File: src/rtl/conv_pkg.sv
// Shared types and geometry helpers for the convolution sequencer.
// The state enum is used by the FSM. The helper functions derive the image
// geometry from the line-buffer parameter P and the row count ROWS:
//   row_len : pixels per image row (P+1)
//   npix    : pixels per frame
//   nout    : valid 3x3 windows per frame
package conv_pkg;

    typedef enum logic [2:0] {
        IDLE,
        CLEAR,
        FILL,
        READ,
        DRAIN,
        DONE
    } state_t;

    function automatic int row_len(input int p);
        return p + 1;
    endfunction

    function automatic int npix(input int p, input int rows);
        return (p + 1) * rows;
    endfunction

    function automatic int nout(input int p, input int rows);
        return (rows - 2) * (p - 1);
    endfunction

    localparam int P_DEF    = 5;
    localparam int ROWS_DEF = 6;
    localparam int ROW      = row_len(P_DEF);
    localparam int NPIX     = npix(P_DEF, ROWS_DEF);
    localparam int NOUT     = nout(P_DEF, ROWS_DEF);

endpackage

File: src/rtl/conv_seq_ctrl_if.sv
// Bundle between the sequencer, the system side and the convolution datapath.
// Ports carried:
//   start, kernel_we, in_valid, full, out_ready : driven by system/datapath
//   in_ready, out_valid, busy, done             : handshake/status from controller
//   load, sh, selpix, sel0, init0,
//   wr_inram, rd_inram, pixadr[M-1:0]           : datapath controls from controller
// master = system/datapath side, slave = sequencer.
interface conv_seq_ctrl_if #(
    parameter int M = 6
);
    logic         start;
    logic         kernel_we;
    logic         in_valid;
    logic         in_ready;
    logic         full;
    logic         out_ready;
    logic         out_valid;
    logic         busy;
    logic         done;
    logic         load;
    logic         sh;
    logic         selpix;
    logic         sel0;
    logic         init0;
    logic         wr_inram;
    logic         rd_inram;
    logic [M-1:0] pixadr;

    modport master (
        output start, kernel_we, in_valid, full, out_ready,
        input  in_ready, out_valid, busy, done,
        input  load, sh, selpix, sel0, init0, wr_inram, rd_inram, pixadr
    );

    modport slave (
        input  start, kernel_we, in_valid, full, out_ready,
        output in_ready, out_valid, busy, done,
        output load, sh, selpix, sel0, init0, wr_inram, rd_inram, pixadr
    );
endinterface

File: src/rtl/conv_addr_cnt.sv
// Pixel counter shared by the FILL and READ phases.
// Ports:
//   clk, rst : clock, async active-high reset
//   clr      : synchronous clear of k and col (priority over inc)
//   inc      : advance k by one, col wraps ROW-1 -> 0
//   k        : current pixel index (also the RAM address)
//   last     : k is the final pixel of the frame
//   win_ok   : shifting pixel k completes a valid 3x3 window
module conv_addr_cnt
    import conv_pkg::*;
#(
    parameter int M    = 6,
    parameter int P    = 5,
    parameter int ROWS = 6
) (
    input  logic         clk,
    input  logic         rst,
    input  logic         clr,
    input  logic         inc,
    output logic [M-1:0] k,
    output logic         last,
    output logic         win_ok
);
    localparam int RL  = row_len(P);
    localparam int NP  = npix(P, ROWS);
    localparam int CW  = (RL > 2) ? $clog2(RL) : 2;

    // col mirrors k mod ROW so the window test needs no divider.
    logic [CW-1:0] col;

    always_ff @(posedge clk or posedge rst) begin
        if (rst) begin
            k   <= '0;
            col <= '0;
        end else if (clr) begin
            k   <= '0;
            col <= '0;
        end else if (inc) begin
            k   <= k + M'(1);
            col <= (col == CW'(RL - 1)) ? '0 : col + CW'(1);
        end
    end

    assign last   = (k == M'(NP - 1));
    // Two full rows plus two pixels must be in the chain, and the window
    // must not straddle a row end.
    assign win_ok = (k >= M'(2 * RL + 2)) && (col >= CW'(2));

endmodule

File: src/rtl/conv_seq_ctrl.sv
// Sequencing FSM for the 9-multiplier convolution datapath.
// Loads the image into pixel RAM, replays it through the tap chain and flags
// each valid 3x3 window result with out_valid/out_ready backpressure.
// Ports:
//   clk, rst : clock, async active-high reset
//   bus      : conv_seq_ctrl_if slave view (handshakes, status, datapath controls)
//
// state | meaning
// IDLE  | waiting for start; kernel_we passes straight to load
// CLEAR | one cycle, zero the tap chain, reset pixel counter
// FILL  | accept streamed pixels into RAM at addresses 0..NPIX-1
// READ  | replay RAM through the chain, one pixel per advancing cycle
// DRAIN | all pixels shifted, wait for the last window to be taken
// DONE  | one-cycle done pulse
module conv_seq_ctrl
    import conv_pkg::*;
#(
    parameter int N    = 8,
    parameter int M    = 6,
    parameter int P    = 5,
    parameter int ROWS = 6
) (
    input  logic clk,
    input  logic rst,
    conv_seq_ctrl_if.slave bus
);
    if (N < 1 || npix(P, ROWS) > (1 << M)) begin : g_cfg_err
        $error("conv_seq_ctrl: image does not fit pixel RAM or N invalid");
    end

    state_t       state, state_d;
    logic         ov_q, ov_d;
    logic         cnt_clr, cnt_inc;
    logic [M-1:0] k;
    logic         last, win_ok;
    logic         accept, adv;

    conv_addr_cnt #(
        .M   (M),
        .P   (P),
        .ROWS(ROWS)
    ) u_cnt (
        .clk   (clk),
        .rst   (rst),
        .clr   (cnt_clr),
        .inc   (cnt_inc),
        .k     (k),
        .last  (last),
        .win_ok(win_ok)
    );

    always_ff @(posedge clk or posedge rst) begin
        if (rst) begin
            state <= IDLE;
            ov_q  <= 1'b0;
        end else begin
            state <= state_d;
            ov_q  <= ov_d;
        end
    end

    assign accept = bus.in_valid && !bus.full;
    // A presented but unaccepted window freezes the chain.
    assign adv    = !(ov_q && !bus.out_ready);

    always_comb begin
        state_d      = state;
        ov_d         = ov_q;
        cnt_clr      = 1'b0;
        cnt_inc      = 1'b0;
        bus.load     = 1'b0;
        bus.sh       = 1'b0;
        bus.selpix   = 1'b0;
        bus.sel0     = 1'b0;
        bus.init0    = 1'b0;
        bus.wr_inram = 1'b0;
        bus.rd_inram = 1'b0;
        bus.in_ready = 1'b0;
        bus.done     = 1'b0;
        bus.pixadr   = '0;
        case (state)
            IDLE: begin
                bus.load = bus.kernel_we;
                if (bus.start) state_d = CLEAR;
            end
            CLEAR: begin
                bus.init0 = 1'b1;
                bus.sel0  = 1'b1;
                cnt_clr   = 1'b1;
                ov_d      = 1'b0;
                state_d   = FILL;
            end
            FILL: begin
                bus.in_ready = !bus.full;
                bus.pixadr   = k;
                if (accept) begin
                    bus.wr_inram = 1'b1;
                    if (last) begin
                        cnt_clr = 1'b1;
                        state_d = READ;
                    end else begin
                        cnt_inc = 1'b1;
                    end
                end
            end
            READ: begin
                bus.selpix = 1'b1;
                bus.pixadr = k;
                if (adv) begin
                    bus.rd_inram = 1'b1;
                    bus.sh       = 1'b1;
                    ov_d         = win_ok;
                    if (last) begin
                        cnt_clr = 1'b1;
                        state_d = DRAIN;
                    end else begin
                        cnt_inc = 1'b1;
                    end
                end
            end
            DRAIN: begin
                if (adv) begin
                    ov_d    = 1'b0;
                    state_d = DONE;
                end
            end
            DONE: begin
                bus.done = 1'b1;
                state_d  = IDLE;
            end
            default: state_d = IDLE;
        endcase
    end

    assign bus.out_valid = ov_q;
    assign bus.busy      = (state != IDLE);

endmodule

File: src/flat_wrapper.sv
// flat-port wrapper written by rule: the top's interface ports become plain ports
module conv_seq_ctrl_flat import conv_pkg::*;
#(
    parameter int N    = 8,
    parameter int M    = 6,
    parameter int P    = 5,
    parameter int ROWS = 6
)
  (clk, rst, bus_start, bus_kernel_we, bus_in_valid, bus_full, bus_out_ready, bus_in_ready, bus_out_valid, bus_busy, bus_done, bus_load, bus_sh, bus_selpix, bus_sel0, bus_init0, bus_wr_inram, bus_rd_inram, bus_pixadr);
  conv_seq_ctrl_if #(.M(M)) bus_i ();
  input  logic clk;
  input  logic rst;
  input wire logic [$bits(bus_i.start)-1:0] bus_start;
  input wire logic [$bits(bus_i.kernel_we)-1:0] bus_kernel_we;
  input wire logic [$bits(bus_i.in_valid)-1:0] bus_in_valid;
  input wire logic [$bits(bus_i.full)-1:0] bus_full;
  input wire logic [$bits(bus_i.out_ready)-1:0] bus_out_ready;
  output wire logic [$bits(bus_i.in_ready)-1:0] bus_in_ready;
  output wire logic [$bits(bus_i.out_valid)-1:0] bus_out_valid;
  output wire logic [$bits(bus_i.busy)-1:0] bus_busy;
  output wire logic [$bits(bus_i.done)-1:0] bus_done;
  output wire logic [$bits(bus_i.load)-1:0] bus_load;
  output wire logic [$bits(bus_i.sh)-1:0] bus_sh;
  output wire logic [$bits(bus_i.selpix)-1:0] bus_selpix;
  output wire logic [$bits(bus_i.sel0)-1:0] bus_sel0;
  output wire logic [$bits(bus_i.init0)-1:0] bus_init0;
  output wire logic [$bits(bus_i.wr_inram)-1:0] bus_wr_inram;
  output wire logic [$bits(bus_i.rd_inram)-1:0] bus_rd_inram;
  output wire logic [$bits(bus_i.pixadr)-1:0] bus_pixadr;
  assign bus_i.start = bus_start;
  assign bus_i.kernel_we = bus_kernel_we;
  assign bus_i.in_valid = bus_in_valid;
  assign bus_i.full = bus_full;
  assign bus_i.out_ready = bus_out_ready;
  assign bus_in_ready = bus_i.in_ready;
  assign bus_out_valid = bus_i.out_valid;
  assign bus_busy = bus_i.busy;
  assign bus_done = bus_i.done;
  assign bus_load = bus_i.load;
  assign bus_sh = bus_i.sh;
  assign bus_selpix = bus_i.selpix;
  assign bus_sel0 = bus_i.sel0;
  assign bus_init0 = bus_i.init0;
  assign bus_wr_inram = bus_i.wr_inram;
  assign bus_rd_inram = bus_i.rd_inram;
  assign bus_pixadr = bus_i.pixadr;
  conv_seq_ctrl #(.N(N), .M(M), .P(P), .ROWS(ROWS)) u_core (.clk(clk), .rst(rst), .bus(bus_i));
endmodule
File: config.mk
export PLATFORM = asap7
export DESIGN_NAME = conv_seq_ctrl_flat
export DESIGN_NICKNAME = d
export VERILOG_FILES = /design/src/rtl/conv_pkg.sv /design/src/rtl/conv_seq_ctrl_if.sv /design/src/rtl/conv_addr_cnt.sv /design/src/rtl/conv_seq_ctrl.sv /design/src/flat_wrapper.sv
export SDC_FILE = /design/constraint.sdc
export NUM_CORES = 1
export LEC_CHECK = 0
export BUFFER_PORTS_ARGS = -buffer_cell BUFx2_ASAP7_75t_R
export CAP_MARGIN = 20
export CORE_ASPECT_RATIO = 0.75
export CORE_MARGIN = 0.5
export CORE_UTILIZATION = 45
export CORNER = TC
export DETAILED_ROUTE_END_ITERATION = 16
export PLACE_DENSITY_LB_ADDON = 0.15
export SYNTH_ARGS = -nofsm -noshare
export SYNTH_HDL_FRONTEND = slang
export SYNTH_SLANG_ARGS = --single-unit
export TNS_END_PERCENT = 20
File: constraint.sdc
# times in ps, capacitances in fF
create_clock -name clk -period 595 [get_ports clk]
set_input_delay 119 -clock clk [delete_from_list [all_inputs] [get_ports clk]]
set_output_delay 119 -clock clk [all_outputs]
set_load 2 [all_outputs]
File: asap7_excerpts/config.mk
# Some lines of asap7/config.mk
# The design's config.mk overrides what is set with ?=.
export DONT_USE_CELLS          = *x1p*_ASAP7* *xp*_ASAP7*
export DONT_USE_CELLS          += SDF* ICG*
export IO_PLACER_H             ?= M4
export IO_PLACER_V             ?= M5
export PLACE_DENSITY ?= 0.60
export MIN_ROUTING_LAYER       ?= M2
export MIN_CLK_ROUTING_LAYER   ?= M4
export MAX_ROUTING_LAYER       ?= M7
File: asap7_excerpts/tech.lef
# Some lines of asap7/lef/asap7_tech_1x_201209.lef
LAYER M2
  TYPE ROUTING ;
  DIRECTION HORIZONTAL ;
  WIDTH 0.018 ;
  PITCH 0.045 0.036 ;
END M2
LAYER M3
  TYPE ROUTING ;
  DIRECTION VERTICAL ;
  PITCH 0.036 ;
  WIDTH 0.018 ;
END M3
LAYER M4
  TYPE ROUTING ;
  DIRECTION HORIZONTAL ;
  PITCH 0.048 ;
  WIDTH 0.024 ;
END M4
LAYER M5
  TYPE ROUTING ;
  DIRECTION VERTICAL ;
  PITCH 0.048 ;
  WIDTH 0.024 ;
END M5
LAYER M6
  TYPE ROUTING ;
  DIRECTION HORIZONTAL ;
  PITCH 0.064 ;
  WIDTH 0.032 ;
END M6
LAYER M7
  TYPE ROUTING ;
  DIRECTION VERTICAL ;
  PITCH 0.064 ;
  WIDTH 0.032 ;
  TYPE ROUTING ;
  DIRECTION VERTICAL ;
END M7
# Some lines of asap7/lef/asap7sc7p5t_28_R_1x_220121a.lef
SITE asap7sc7p5t
  CLASS CORE ;
  SIZE 0.054 BY 0.270 ;
END asap7sc7p5t
File: asap7_excerpts/setRC.tcl
# Some lines of asap7/setRC.tcl
# Resistance in kohm and capacitance in fF, per um of wire. Final timing uses extracted values instead.
set_layer_rc -layer M2 -resistance 4.62311E-02 -capacitance 1.84542E-01
set_layer_rc -layer M3 -resistance 3.63251E-02 -capacitance 1.53955E-01
set_layer_rc -layer M4 -resistance 2.03083E-02 -capacitance 1.89434E-01
set_layer_rc -layer M5 -resistance 1.93005E-02 -capacitance 1.71593E-01
set_layer_rc -layer M6 -resistance 1.18619E-02 -capacitance 1.76146E-01
set_layer_rc -layer M7 -resistance 1.25311E-02 -capacitance 1.47030E-01
set_wire_rc -signal -resistance 3.23151E-02 -capacitance 1.73323E-01
set_wire_rc -clock -resistance 5.13971E-02 -capacitance 1.44549E-01
File: asap7_excerpts/cells.lib
/* Excerpt of the cell library that the flow read, with its values unchanged. Cells: for some kinds
   of gate, the type with the most total area after synthesis of run 1. It also covers part of the
   worst setup path after layout of run 1. Delay tables are given for some arcs of that path, cut to
   the rows and columns near its slews and loads. The other tables are samples, cut to their first
   index points. All files have the units and conditions of the first. Other cells, attributes and
   tables are omitted. */
/* asap7/lib/NLDM/asap7sc7p5t_INVBUF_RVT_TT_nldm_220122.lib.gz */
library (asap7sc7p5t_INVBUF_RVT_TT_nldm_211120) {
  delay_model : table_lookup;
  capacitive_load_unit (1,ff);
  leakage_power_unit : "1pW";
  time_unit : "1ps";
  voltage_unit : "1V";
  input_threshold_pct_fall : 50;
  input_threshold_pct_rise : 50;
  nom_temperature : 25;
  nom_voltage : 0.7;
  output_threshold_pct_fall : 50;
  output_threshold_pct_rise : 50;
  slew_lower_threshold_pct_fall : 10;
  slew_lower_threshold_pct_rise : 10;
  slew_upper_threshold_pct_fall : 90;
  slew_upper_threshold_pct_rise : 90;
  operating_conditions (PVT_0P7V_25C) {
    process : 1;
    temperature : 25;
    voltage : 0.7;
  }
  lu_table_template (delay_template_7x7_x1) {
    variable_1 : input_net_transition;
    variable_2 : total_output_net_capacitance;
  }
  cell (BUFx2_ASAP7_75t_R) {
    area : 0.0729;
    pin (Y) {
      direction : output;
      function : "A";
      timing () {
        related_pin : "A";
        timing_sense : positive_unate;
        timing_type : combinational;
        cell_fall (delay_template_7x7_x1) {
          index_1 ("20, 40");
          index_2 ("1.44, 2.88, 5.76");
          values ( \
            "23.8343, 26.8191, 32.0155", \
            "30.2713, 33.4216, 38.7057" \
          );
        }
      }
    }
    pin (A) {
      direction : input;
      capacitance : 0.534279;
    }
  }
  cell (INVx1_ASAP7_75t_R) {
    area : 0.04374;
    pin (Y) {
      direction : output;
      function : "!A";
      timing () {
        related_pin : "A";
        timing_sense : negative_unate;
        timing_type : combinational;
        cell_fall (delay_template_7x7_x1) {
          index_1 ("80, 160, 320");
          index_2 ("2.88, 5.76, 11.52");
          values ( \
            "33.1966, 47.1425, 68.0362", \
            "44.3655, 63.7283, 92.1292", \
            "58.5851, 85.3283, 124.678" \
          );
        }
      }
    }
    pin (A) {
      direction : input;
      capacitance : 0.619928;
    }
  }
}
/* asap7/lib/NLDM/asap7sc7p5t_SEQ_RVT_TT_nldm_220123.lib */
library (asap7sc7p5t_SEQ_RVT_TT_nldm_220123) {
  lu_table_template (delay_template_7x7) {
    variable_1 : input_net_transition;
    variable_2 : total_output_net_capacitance;
  }
  power_lut_template (passive_power_template_7x1) {
    variable_1 : input_transition_time;
  }
  cell (DFFASRHQNx1_ASAP7_75t_R) {
    area : 0.37908;
    leakage_power () {
      value : 288.555;
    }
    pin (QN) {
      direction : output;
      function : "IQN";
      timing () {
        related_pin : "CLK";
        timing_sense : non_unate;
        timing_type : rising_edge;
        cell_rise (delay_template_7x7) {
          index_1 ("10, 20, 40, 80");
          index_2 ("5.76, 11.52");
          values ( \
            "80.8384, 105.117", \
            "84.197, 108.496", \
            "89.7751, 114.05", \
            "97.6775, 121.97" \
          );
        }
      }
    }
    pin (CLK) {
      direction : input;
      capacitance : 0.462899;
      internal_power () {
        when : "(!D * !RESETN * !SETN * !QN)";
        rise_power (passive_power_template_7x1) {
          index_1 ("5, 10, 20");
          values ( \
            "0.267014, 0.264108, 0.259228" \
          );
        }
      }
    }
    pin (D) {
      direction : input;
      capacitance : 0.561679;
    }
    pin (RESETN) {
      direction : input;
      capacitance : 0.73979;
    }
    pin (SETN) {
      direction : input;
      capacitance : 1.07945;
    }
    ff (IQN,IQNN) {
      clear : "!SETN";
      clocked_on : "CLK";
      next_state : "!D";
      preset : "!RESETN";
    }
  }
}
/* asap7/lib/NLDM/asap7sc7p5t_SIMPLE_RVT_TT_nldm_211120.lib.gz */
library (asap7sc7p5t_SIMPLE_RVT_TT_nldm_211120) {
  lu_table_template (delay_template_7x7_x1) {
    variable_1 : input_net_transition;
    variable_2 : total_output_net_capacitance;
  }
  cell (AND3x1_ASAP7_75t_R) {
    area : 0.08748;
    leakage_power () {
      value : 100.76;
    }
    pin (Y) {
      direction : output;
      function : "(A * B * C)";
    }
    pin (A) {
      direction : input;
      capacitance : 0.589755;
    }
    pin (B) {
      direction : input;
      capacitance : 0.553015;
    }
    pin (C) {
      direction : input;
      capacitance : 0.55229;
    }
  }
  cell (NAND2x1_ASAP7_75t_R) {
    area : 0.08748;
    pin (Y) {
      direction : output;
      function : "(!A) + (!B)";
      timing () {
        related_pin : "B";
        timing_sense : negative_unate;
        timing_type : combinational;
        cell_rise (delay_template_7x7_x1) {
          index_1 ("40, 80, 160");
          index_2 ("2.88, 5.76, 11.52, 23.04");
          values ( \
            "29.8862, 41.8162, 64.6018, 110.272", \
            "40.686, 55.8825, 79.3889, 124.63", \
            "56.0224, 77.1194, 108.249, 155.287" \
          );
        }
      }
    }
    pin (A) {
      direction : input;
      capacitance : 0.990183;
    }
    pin (B) {
      direction : input;
      capacitance : 0.990331;
    }
  }
  cell (NOR2x1_ASAP7_75t_R) {
    area : 0.08748;
    leakage_power () {
      value : 82.0628;
    }
    pin (Y) {
      direction : output;
      function : "(!A * !B)";
      timing () {
        related_pin : "B";
        timing_sense : negative_unate;
        timing_type : combinational;
        cell_fall (delay_template_7x7_x1) {
          index_1 ("40, 80");
          index_2 ("0.72, 1.44");
          values ( \
            "15.2783, 19.5744", \
            "20.1884, 25.9605" \
          );
        }
      }
    }
    pin (A) {
      direction : input;
      capacitance : 1.00136;
    }
    pin (B) {
      direction : input;
      capacitance : 1.01718;
    }
  }
}
Word-level counts from Yosys, hierarchy flattened --
Cells that the tools add are included. Widths: inputs -> output; s select.
Storage, ports and cells: flip-flop bits (word level) 13, latch bits 0, bits in writable memories 0, memory bits (read-only) 0, output and inout port bits 17, word-level logic and storage cells 66, memories 0
Cells by class: add/sub/neg operators 2, multipliers 0, div/mod/pow operators 0, order comparisons 2, equal/unequal tests 13, shifts and indexed selects 0, multiplexer cells 33, bitwise gates (word level) 0, reductions and logical operators 12
Operators with widths (number):
- $mux 3 | 9
- $mux 6 | 3
- $mux 1 | 17
- $pmux 3 s5 | 1
- $eq 3x3->1 const B | 3
- $add 6x1->6 const B | 1
- $eq 3x2->1 const B | 2
- $eq 6x6->1 const B | 1
- $ge 6x4->1 const B | 1
- $ne 2x1->1 const B | 3
- $ne 2x2->1 const B | 3
- $pmux 1 s3 | 2
- $reduce_and 6->1 | 1
- $reduce_bool 3->1 | 2
- $add 3x1->3 const B | 1
- $eq 3x1->1 const B | 1
- $ge 3x2->1 const B | 1
- $logic_and 1x1->1 | 3
- $logic_not 3->1 | 1
- $reduce_and 3->1 | 1
- $logic_not 1->1 | 2
- $pmux 1 s2 | 1
- $reduce_bool 2->1 | 1
- $reduce_or 2->1 | 1

Longest topological paths before layout --
Gate-level depths: netlist of run 1.
depth after elaboration 6, depth in mapped cells 7

Hierarchy --
Synthesis of run 1 repeated with hierarchy kept, for this count alone.
Unflattened totals: cells, all modules 117, area, all modules 14.055 um^2
Modules (own cells, without submodules):
- conv_addr_cnt | instances 1, cells an instance 55, area each 7.480 um^2, sequential area each 3.412 um^2
- conv_seq_ctrl | instances 1, cells an instance 62, area each 6.576 um^2, sequential area each 1.516 um^2

Worst setup path before layout of run 1 --
No wires, ideal clock.
path kind input -> output, start input port bus_out_ready, end output port bus_sh, arrival time 213.5 ps, path slack 262.5 ps, cell stages on the path 4, buffers on the path 2, cell sequence OR2x2 > AND4x1 > BUFx6f > BUFx2
On the way: word-level cells in the longest chain between the ends 4
RTL lines:
- from (decl) | RTL line flat_wrapper.sv:17 | input wire logic [$bits(bus_i.out_ready)-1:0] bus_out_ready;
- $logic_not 1->1 | RTL line conv_seq_ctrl.sv:64 | assign adv = !(ov_q && !bus.out_ready);
- $logic_and 1x1->1 | RTL line conv_seq_ctrl.sv:64
- $mux 1 (2 in series)
- to (decl) | RTL line flat_wrapper.sv:23 | output wire logic [$bits(bus_i.sh)-1:0] bus_sh;
No other way between the ends.

Final worst setup path of run 1 --
start register u_core.state[1], end output port bus_pixadr[1]
On the way: word-level cells in the longest chain between the ends 3
RTL lines:
- from (decl) | RTL line conv_seq_ctrl.sv:31 | state_t state, state_d;
- from (signal assigned) | RTL line conv_seq_ctrl.sv:57 | state <= state_d;
- $eq 3x2->1 | RTL line conv_seq_ctrl.sv:81 | case (state)
- $reduce_or 2->1 (no line) *
- $mux 6 * | RTL line conv_seq_ctrl.sv:81
- to (decl) | RTL line flat_wrapper.sv:29 | output wire logic [$bits(bus_i.pixadr)-1:0] bus_pixadr;
Every way passes the cells marked *; elsewhere a longest branch is shown, timed or not.

Cells and area after synthesis of run 1, for the excerpt's cell types --
Cells by type:
- DFFASRHQNx1 | number 13, area of all instances 4.928 um^2
- AND3x1 | number 13, area of all instances 1.137 um^2
- NOR2x1 | number 13, area of all instances 1.137 um^2
- INVx1 | number 11, area of all instances 0.481 um^2
- NAND2x1 | number 3, area of all instances 0.262 um^2
- BUFx2 | number 3, area of all instances 0.219 um^2
- types not in the excerpt (21) | number 55, area of all instances 5.919 um^2
- all cells | number 111, area of all instances 14.084 um^2

Slew, load and delay along the final worst setup path of run 1 --
Loads are pin plus wire capacitance. Wire resistance can move a delay away from a plain table lookup.
Start of the path: path kind register -> output, launch clock arrival 41.1 ps
Arc by arc:
- DFFASRHQNx1 | timing arc CLK -> QN, transitions rise -> rise, input wire delay 0.0 ps, input slew 24.0 ps, fanout 11, output load 9.48 fF, arc delay 100.3 ps, arrival at the output 141.4 ps
- INVx1 | timing arc A -> Y, transitions rise -> fall, input wire delay 1.1 ps, input slew 98.9 ps, fanout 7, output load 5.09 fF, arc delay 46.9 ps, arrival at the output 189.4 ps
- NAND2x1 | timing arc B -> Y, transitions fall -> rise, input wire delay 1.0 ps, input slew 59.0 ps, fanout 6, output load 6.06 fF, arc delay 49.5 ps, arrival at the output 239.8 ps
- NOR2x1 | timing arc B -> Y, transitions rise -> fall, input wire delay 0.5 ps, input slew 74.7 ps, fanout 1, output load 0.68 fF, arc delay 19.3 ps, arrival at the output 259.5 ps
- BUFx2 | timing arc A -> Y, transitions fall -> fall, input wire delay 0.1 ps, input slew 20.7 ps, fanout 1, output load 2.08 fF, arc delay 25.3 ps, arrival at the output 284.9 ps
At the end point: arrival time 285.1 ps, data required time 476.0 ps, path slack 190.9 ps

==> results of run 1 <==
-- layout make-up --
| cell class | count | area (um2) |
|---|---|---|
| clock buffer | 4 | 0.292 |
| fill | 185 | 12.8 |
| inverter | 12 | 0.569 |
| multi-input combinational | 75 | 7.39 |
| sequential | 13 | 4.93 |
| tap | 34 | 0.991 |
| tie | 13 | 0.569 |
| timing repair buffer | 23 | 1.68 |
-- routing by layer --
metal	global-route usage, %	wire [um]
M2	18.6	110
M6	0	0
M4	3.01	18
M3	12.8	114
M7	0	0
M5	2.07	8
-- stage by stage --
stage                     hold WS (ps)  std cells
final                             57.5        174
after global routing              60.1        174
after CTS                         56.5        174
after detailed placement          57.6        170
after global placement            57.1        170
after floorplan                   54.8        123
-- state kept, by name, summed over array words and instances (netlist names) --
signal / cells
u_core.u_cnt.k: 6
u_core.bus.out_valid: 1
u_core.state: 3
u_core.u_cnt.col: 3
-- cells in the final DEF, fill, tap and decap left out, types with 2 or more instances in the layout --
cell | synthesis | routed
AND2x2 | 7 | 7
AND3x1 | 13 | 13
AND4x1 | 3 | 3
AO21x1 | 3 | 3
BUFx2 | 3 | 27
DFFASRHQNx1 | 13 | 13
INVx1 | 11 | 11
NAND2x1 | 3 | 3
NOR2x1 | 13 | 13
NOR2x2 | 2 | 2
OA211x2 | 4 | 4
OA21x2 | 4 | 4
OAI21x1 | 7 | 7
OR3x1 | 7 | 7
OR4x1 | 2 | 2
TIEHIx1 | 1 | 13
-- cell families (layout without fill, tap and decap cells) --
logic type,Yosys count,count (layout),synth area share (%)
other,1,13,0.311
flip-flops,13,13,35.0
XOR/XNOR,1,1,1.14
buffers and inverters,22,39,12.2
AND/OR/NAND/NOR,54,54,35.5
AO/OA/AOI/OAI,20,20,15.8
-- power by group through the flow --
stage / registers [mW] / clock network [mW] / logic (mW)
after detailed placement: 0.0609 / 0 / 0.0979
after floorplan: 0.0529 / 0 / 0.0961
after global placement: 0.0605 / 0 / 0.0972
after global routing: 0.0612 / 0.0164 / 0.103
after CTS: 0.0601 / 0.0157 / 0.0987
final: 0.0602 / 0.0152 / 0.0983
-- worst max-delay path by stage --
stage	to	startpoint	cells after the start	slack (ps)
6_report	bus_pixadr[1]	u_core.state[1]	4	191
5_1_grt	bus_pixadr[2]	u_core.state[1]	4	177
4_1_cts	bus_pixadr[1]	u_core.state[1]	4	190
3_5_place_dp	bus_wr_inram	bus_full	4	229
3_3_place_gp	bus_wr_inram	bus_full	4	230
2_1_floorplan	bus_sh	bus_out_ready	4	263
==> results.toml, run 1 <==
[worst_setup_path]
cp.required_ps = 476
arrival_ps = 285
startpoint_type = "register"
r2r_end = "u_core.u_cnt.k[4]"
reg2reg_slack_ps = 284
cp_max_fo = 11
crit_buf_inv = 2
slowest_delay_ps = 100
cp-end-kind = "primary output"
crit_chain = "INVx1 -> NAND2x1 -> NOR2x1 -> BUFx2"
cp_slowest_cell = "DFFASRHQNx1"
rr_startpoint = "u_core.state[1]"
path_class = "register to primary output"
rr_worst_depth = 5
critical-path-top-delay-family = "flip-flops"

[placed_design]
hpwl_um = 189
place_ws_ps = 229
place_area_um2 = 16.1
gp_congestion = 0.474
io_buffers = 23

[global_routing]
grt_pass1_wl_um = 407
grtUsageTotal_pct = 7.38
grt_max_degree = 15
grt_overflow = 0
grt_pass1_vias = 957

[timing]
fmax_ghz = 2.47
fin_ws_ps = 191
worst_pin_slew_ps = 116
fin_crit_ps = 404
finalMaxSlewViolations = 0
hold_viol = 0
skew_ps = 2.67
rsz0062_at_grt = "false"
finalSetupViolations = 0
period_share_pct = 67.9
finalSetupTns_ps = 0
max-slew-margin-rel_pct = 63.8

[synth]
ys_ff_latch = 13
synth_top_area_share_pct = 35.0
synthDistinctLibCells = 27
ys.warnings.count = 1
synth.avg_cell_area_um2 = 0.127
synth_top_area_cell = "DFFASRHQNx1"
seq_area_frac_synth_pct = 35.0
yosys-top-cells-area = "DFFASRHQNx1, AND3x1, NOR2x1"
ys_async_sr_fraction_pct = 100
netlist_area_um2 = 14.1
synthFlopType = "DFFASRHQNx1"
synth_cells = 111
synth_commonest_cells = "AND3x1, DFFASRHQNx1, NOR2x1, INVx1"

[finish]
finalInstanceArea_um2 = 16.4
nets = 148
antennaDiodeCount = 0
area_delta_synth_final_pct = 16.6
fin_util_pct = 56.1
layout-drive-gt1-share_pct = 35.0

[floorplanning]
dieWidth_um = 7.46
pin_count = 24
die_y_um = 5.84
core-area_um2 = 29.2
rows = 17
start_util_pct = 48.2
dieArea_um2 = 43.6

[power]
p_clk_share_pct = 8.7
power_mw = 0.174
switching_share_pct = 43.6
p_int_mw = 0.0979
p_leak_nw = 11.5
ir_worst_vdd_uv = 1650
combinationalPowerShare_pct = 56.6
p_sw_mw = 0.0758
pwr-share-seq_pct = 34.6
p_per_area_mw_per_mm2 = 10600

[clock_tree]
cts_tree = "done"
cts-buffers-inserted = 3
cts.sinks = 13
cts_resized = 0
root_buffer = "BUFx2"
cts_hold_buffers = 0
clkLatencyLatePin_ps = 41
htreeDepth = 1
cts_buffer_depth = 2
postCtsSetupRepairBufs = 0
clkSlewWorstSetupHoldPaths_ps = 24

[detailed_routing]
drt-total-wl_um = 253
drtAntennaViolNets = 0
wl_per_cell_um = 1.45
first_pass_iters = 3
vias = 1072
drt_iter0_drc = 13
avgViaCountPerCell = 6.16
drc = 0

[worst_hold_path]
whs_endpoint = "u_core.u_cnt.col[0]"
hp-start = "u_core.u_cnt.col[0]"
hold_class = "register to register"
whs_path_depth = 1

[run_status]
status = "complete, no violations"

[job]
max-cap-violations = 0
Note: power is estimated with default switching activity, not from simulation.
==> run 2: changes to the inputs <==
- clock period: 595 -> 330 ps (I/O delays scaled with it)
==> run 2 against run 1 <==
Effect of this change:
- clock power is 150% higher
- first-iteration DRC count is 7.7% higher
- flip-flop and latch count stayed put
- count of clock-buffer cells in the layout stayed put
- combinational power is 82% higher
- die area stayed put
- utilization is 1.0 points higher
- design area is 1.9% higher
- highest routed layer unchanged
==> results.toml, run 2 (synthesized netlist as in run 1, its figures left out) <==
[power]
p_clk_share_pct = 11.6
combinationalPowerShare_pct = 55.2
p_int_mw = 0.187
ir_worst_vdd_uv = 3550
power_mw = 0.325
p_leak_nw = 12.1
p_per_area_mw_per_mm2 = 19400
pwr-share-seq_pct = 33.2
switching_share_pct = 42.5
p_sw_mw = 0.138

[worst_setup_path]
reg2reg_slack_ps = 48
arrival_ps = 252
setup.worst_path.end = "bus_wr_inram"
startpoint_type = "register"
startpoint = "u_core.state[0]"
rr_worst_depth = 4
path_class = "register to primary output"
cp-end-kind = "primary output"
cp.required_ps = 264
cp_max_fo = 10
rr_startpoint = "u_core.state[0]"
r2r_end = "u_core.u_cnt.k[4]"

[finish]
mostFrequentLayoutCells = "BUFx2, AND3x1, NOR2x1, DFFASRHQNx1, TIEHIx1"
fillers = 191
largest_register_ffs = 6
nets = 150
fin_cells = 176
area_delta_synth_final_pct = 18.7
largestRegisters = "u_core.u_cnt.k x6, u_core.state x3, u_core.u_cnt.col x3"
layout-drive-gt1-share_pct = 35.9
antennaDiodeCount = 0
fin_util_pct = 57.2
layout_commonest_cell = "BUFx2"
regMostFlops = "u_core.u_cnt.k"
finalInstanceArea_um2 = 16.7

[clock_tree]
cts.sinks = 13
cts_tree = "done"
postCtsSetupRepairBufs = 0
clkSlewWorstSetupHoldPaths_ps = 27
root_buffer = "BUFx2"
cts_buffer_depth = 2
cts_resized = 0
htreeDepth = 1
cts_hold_buffers = 0
clkLatencyLatePin_ps = 43
cts-buffers-inserted = 3

[detailed_routing]
vias = 1066
first_pass_iters = 3
avgViaCountPerCell = 6.06
drt-total-wl_um = 257
drc = 0
wl_per_cell_um = 1.46
drt_iter0_drc = 14
drtAntennaViolNets = 0

[job]
max-cap-violations = 0

[timing]
finalMaxSlewViolations = 0
hold_viol = 0
worst_pin_slew_ps = 112
fin_ws_ps = 12.3
skew_ps = 4.11
fmax_ghz = 3.15
rsz0062_at_grt = "false"
fin_crit_ps = 318
max-slew-margin-rel_pct = 64.9
period_share_pct = 96.3
finalSetupTns_ps = 0
whs_ps = 45.1
finalSetupViolations = 0

[run_status]
status = "complete, no violations"

[floorplanning]
dieWidth_um = 7.46
dieArea_um2 = 43.6
die_y_um = 5.84
core-area_um2 = 29.2
start_util_pct = 48.2
rows = 17
pin_count = 24

[placed_design]
placed_cells = 172
gp_congestion = 0.484
place_area_um2 = 16.3
io_buffers = 23
place_ws_ps = 51.5
hpwl_um = 209

[global_routing]
grt_pass1_vias = 1039
grtUsageTotal_pct = 7.88
grt_overflow = 0
grt_pass1_wl_um = 435
grt_max_degree = 14

[worst_hold_path]
hold_class = "input port to async pin"
-- run 2: area by class of cell --
type                    count  area, um2  area share (%)
inverters                  12      0.569            3.40
tie cells                  13      0.569            3.40
flip-flops and latches     13       4.93            29.5
multi-input cells          75       7.39            44.2
repair buffers             25       1.85            11.1
well taps                  34      0.991            5.93
clock buffers               4      0.423            2.53
-- run 2: per-layer routing --
layer  wire (um)  GRT usage [%]  up-vias  share of wire, %
M1             -              -      420                 -
M2           107           18.5      570                42
M3           118           14.6       62                46
M4            22           3.57       14               8.6
M5             9           2.28        0               3.5
M6             0              0        0                 0
M7             0              0        -                 0
-- run 2: worst min-delay path by stage --
stage / from / end / slack, ps / cells after the start
floorplan: u_core.u_cnt.col[0] / u_core.u_cnt.col[0] / 55 / 1
global placement: u_core.u_cnt.col[0] / u_core.u_cnt.col[0] / 57 / 1
detailed placement: u_core.u_cnt.col[0] / u_core.u_cnt.col[0] / 58 / 1
CTS: rst / u_core.u_cnt.k[1] / 45 / 2
global route: rst / u_core.u_cnt.k[2] / 48 / 2
finish: rst / u_core.u_cnt.k[1] / 45 / 2
-- run 2: worst max-delay path, stage by stage (launching register included) --
cell and delay [ps]:
DFFASRHQNx1 100, AND4x1 72, BUFx2 35
-- run 2: power groups by stage --
| stage | clock (mW) | combinational [mW] | sequential, mW |
|---|---|---|---|
| final | 0.0377 | 0.179 | 0.108 |
| after CTS | 0.0386 | 0.180 | 0.108 |
| after detailed placement | 0 | 0.179 | 0.109 |
| after floorplan | 0 | 0.173 | 0.0953 |
| after global routing | 0.0395 | 0.189 | 0.110 |
| after global placement | 0 | 0.178 | 0.108 |
==> run 3: changes to the inputs <==
- ABC_AREA: not set -> 1
==> run 3 against run 2 <==
Effect of this change:
- total power is 33% higher
- worst hold slack gained 0.55 ps
- sequential share of layout area decreased by 7.0 points
- cell count is 24% higher
- flip-flop and latch count stayed put
- critical path depth is 2 higher
- first-iteration DRC count grew 29%
- worst setup slack gained 2.7 ps
- critical endpoint is now bus_sh
- largest cell class unchanged
==> results.toml, run 3 <==
[synth]
synthFlopType = "DFFASRHQNx1"
ys_async_sr_fraction_pct = 100
synthDistinctLibCells = 32
seq_area_frac_synth_pct = 25.6
synth.avg_cell_area_um2 = 0.134
synth_cells = 143
synth_most_common_cell = "NAND2x1"
synth_commonest_cells = "NAND2x1, INVx1, DFFASRHQNx1, NAND3x1, NOR2x1"
synth_top_area_cell = "DFFASRHQNx1"
yosys-top-cells-area = "DFFASRHQNx1, NAND2x1, NAND3x1"
ys_ff_latch = 13
netlist_area_um2 = 19.2
ys.warnings.count = 1
synth_top_area_share_pct = 25.6

[detailed_routing]
avgViaCountPerCell = 5.84
drc = 0
vias = 1273
first_pass_iters = 2
drt_iter0_drc = 18
wl_per_cell_um = 1.48
drt-total-wl_um = 322
drtAntennaViolNets = 0

[global_routing]
grt_pass1_vias = 1232
grt_max_degree = 14
grtUsageTotal_pct = 7.68
grt_pass1_wl_um = 535
grt_overflow = 0

[finish]
regMostFlops = "u_core.u_cnt.k"
area_delta_synth_final_pct = 14.0
nets = 186
largestRegisters = "u_core.u_cnt.k x6, u_core.state x3, u_core.u_cnt.col x3"
largest_register_ffs = 6
antennaDiodeCount = 0
mostFrequentLayoutCells = "NAND2x1, BUFx2, INVx1"
layout-drive-gt1-share_pct = 33.7

[worst_hold_path]
hold_class = "input port to async pin"

[clock_tree]
root_buffer = "BUFx2"
cts_resized = 0
cts.sinks = 13
cts_hold_buffers = 0
htreeDepth = 1
cts_buffer_depth = 2
clkSlewWorstSetupHoldPaths_ps = 26
cts-buffers-inserted = 3
cts_tree = "done"
clkLatencyLatePin_ps = 43
postCtsSetupRepairBufs = 0

[worst_setup_path]
path_class = "register to primary output"
cp-end-kind = "primary output"
rr_worst_depth = 6
cp.required_ps = 264
arrival_ps = 249
reg2reg_slack_ps = 48
r2r_end = "u_core.u_cnt.k[1]"
startpoint = "u_core.state[1]"
rr_startpoint = "u_core.state[1]"
cp_max_fo = 7
startpoint_type = "register"

[floorplanning]
die_y_um = 6.66
core-area_um2 = 40.2
dieWidth_um = 8.55
start_util_pct = 47.8
dieArea_um2 = 56.9
pin_count = 24
rows = 20

[power]
ir_worst_vdd_uv = 3660
p_per_area_mw_per_mm2 = 19700
p_leak_nw = 15.1

[timing]
max-slew-margin-rel_pct = 63.6
rsz0062_at_grt = "false"
fin_crit_ps = 315
skew_ps = 3.14
fmax_ghz = 3.17
hold_viol = 0
fin_ws_ps = 15.0
worst_pin_slew_ps = 116
finalMaxSlewViolations = 0
period_share_pct = 95.4
finalSetupViolations = 0
finalSetupTns_ps = 0

[job]
max-cap-violations = 0

[run_status]
status = "complete, no violations"

[placed_design]
place_ws_ps = 51.6
hpwl_um = 260
gp_congestion = 0.545
io_buffers = 23
## run 3: where the power goes
group,switching [mW],internal (mW)
Sequential,0.0260,0.0659
Combinational,0.200,0.111
Clock,0.0165,0.0123
Total,0.242,0.189
## run 3: how the worst max path moves through the flow
stage	to	slack, ps	cells after the start
floorplan	u_core.u_cnt.k[1]	81	8
global placement	u_core.u_cnt.k[1]	57	6
detailed placement	u_core.u_cnt.k[1]	52	6
CTS	bus_sh	15	4
global route	bus_sh	6	4
finish	bus_sh	15	4
## run 3: cell type report
class	instances	area (um2)
fill	238	18.3
multi-input combinational	98	11.6
sequential	13	4.93
timing repair buffer	27	2.03
inverter	23	1.28
tap	40	1.17
tie	13	0.569
clock buffer	4	0.292
## run 3: worst max-delay path: stages (launching register included)
cell and delay, ps:
DFFASRHQNx1 97, NOR2x2 30, NAND2x2 28, NOR2x2 23
BUFx2 27
## run 3: through the flow
step	area [um2]	hold WS [ps]	std cells	utilization (%)	power (mW)
floorplan	19.7	64.8	155	-	0.392
global placement	21.6	68.7	214	53.7	0.401
detailed placement	21.6	68.3	214	53.7	0.405
CTS	21.9	46.7	218	54.5	0.433
global route	21.9	49.0	218	54.5	0.448
finish	21.9	45.7	218	54.5	0.431
## run 3: kinds of logic after synthesis
logic type | count (synthesis) | synth area share [%]
xor+xnor | 3 | 2.50
other cells | 1 | 0.228
simple gates | 77 | 47.4
flops | 13 | 25.6
compound gates | 18 | 10.7
buf+inv | 31 | 13.5
## run 3: layer usage
metal  wire, um  track usage, %  part of all wire, %  vias to the layer above
M7            0               0                    0                        -
M6            0               0                    0                        0
M5            6            1.45                  1.9                        0
M4           20            2.27                  6.2                       16
M3          153            14.9                   48                       52
M2          142            19.0                   44                      707
M1            -               -                    -                      498
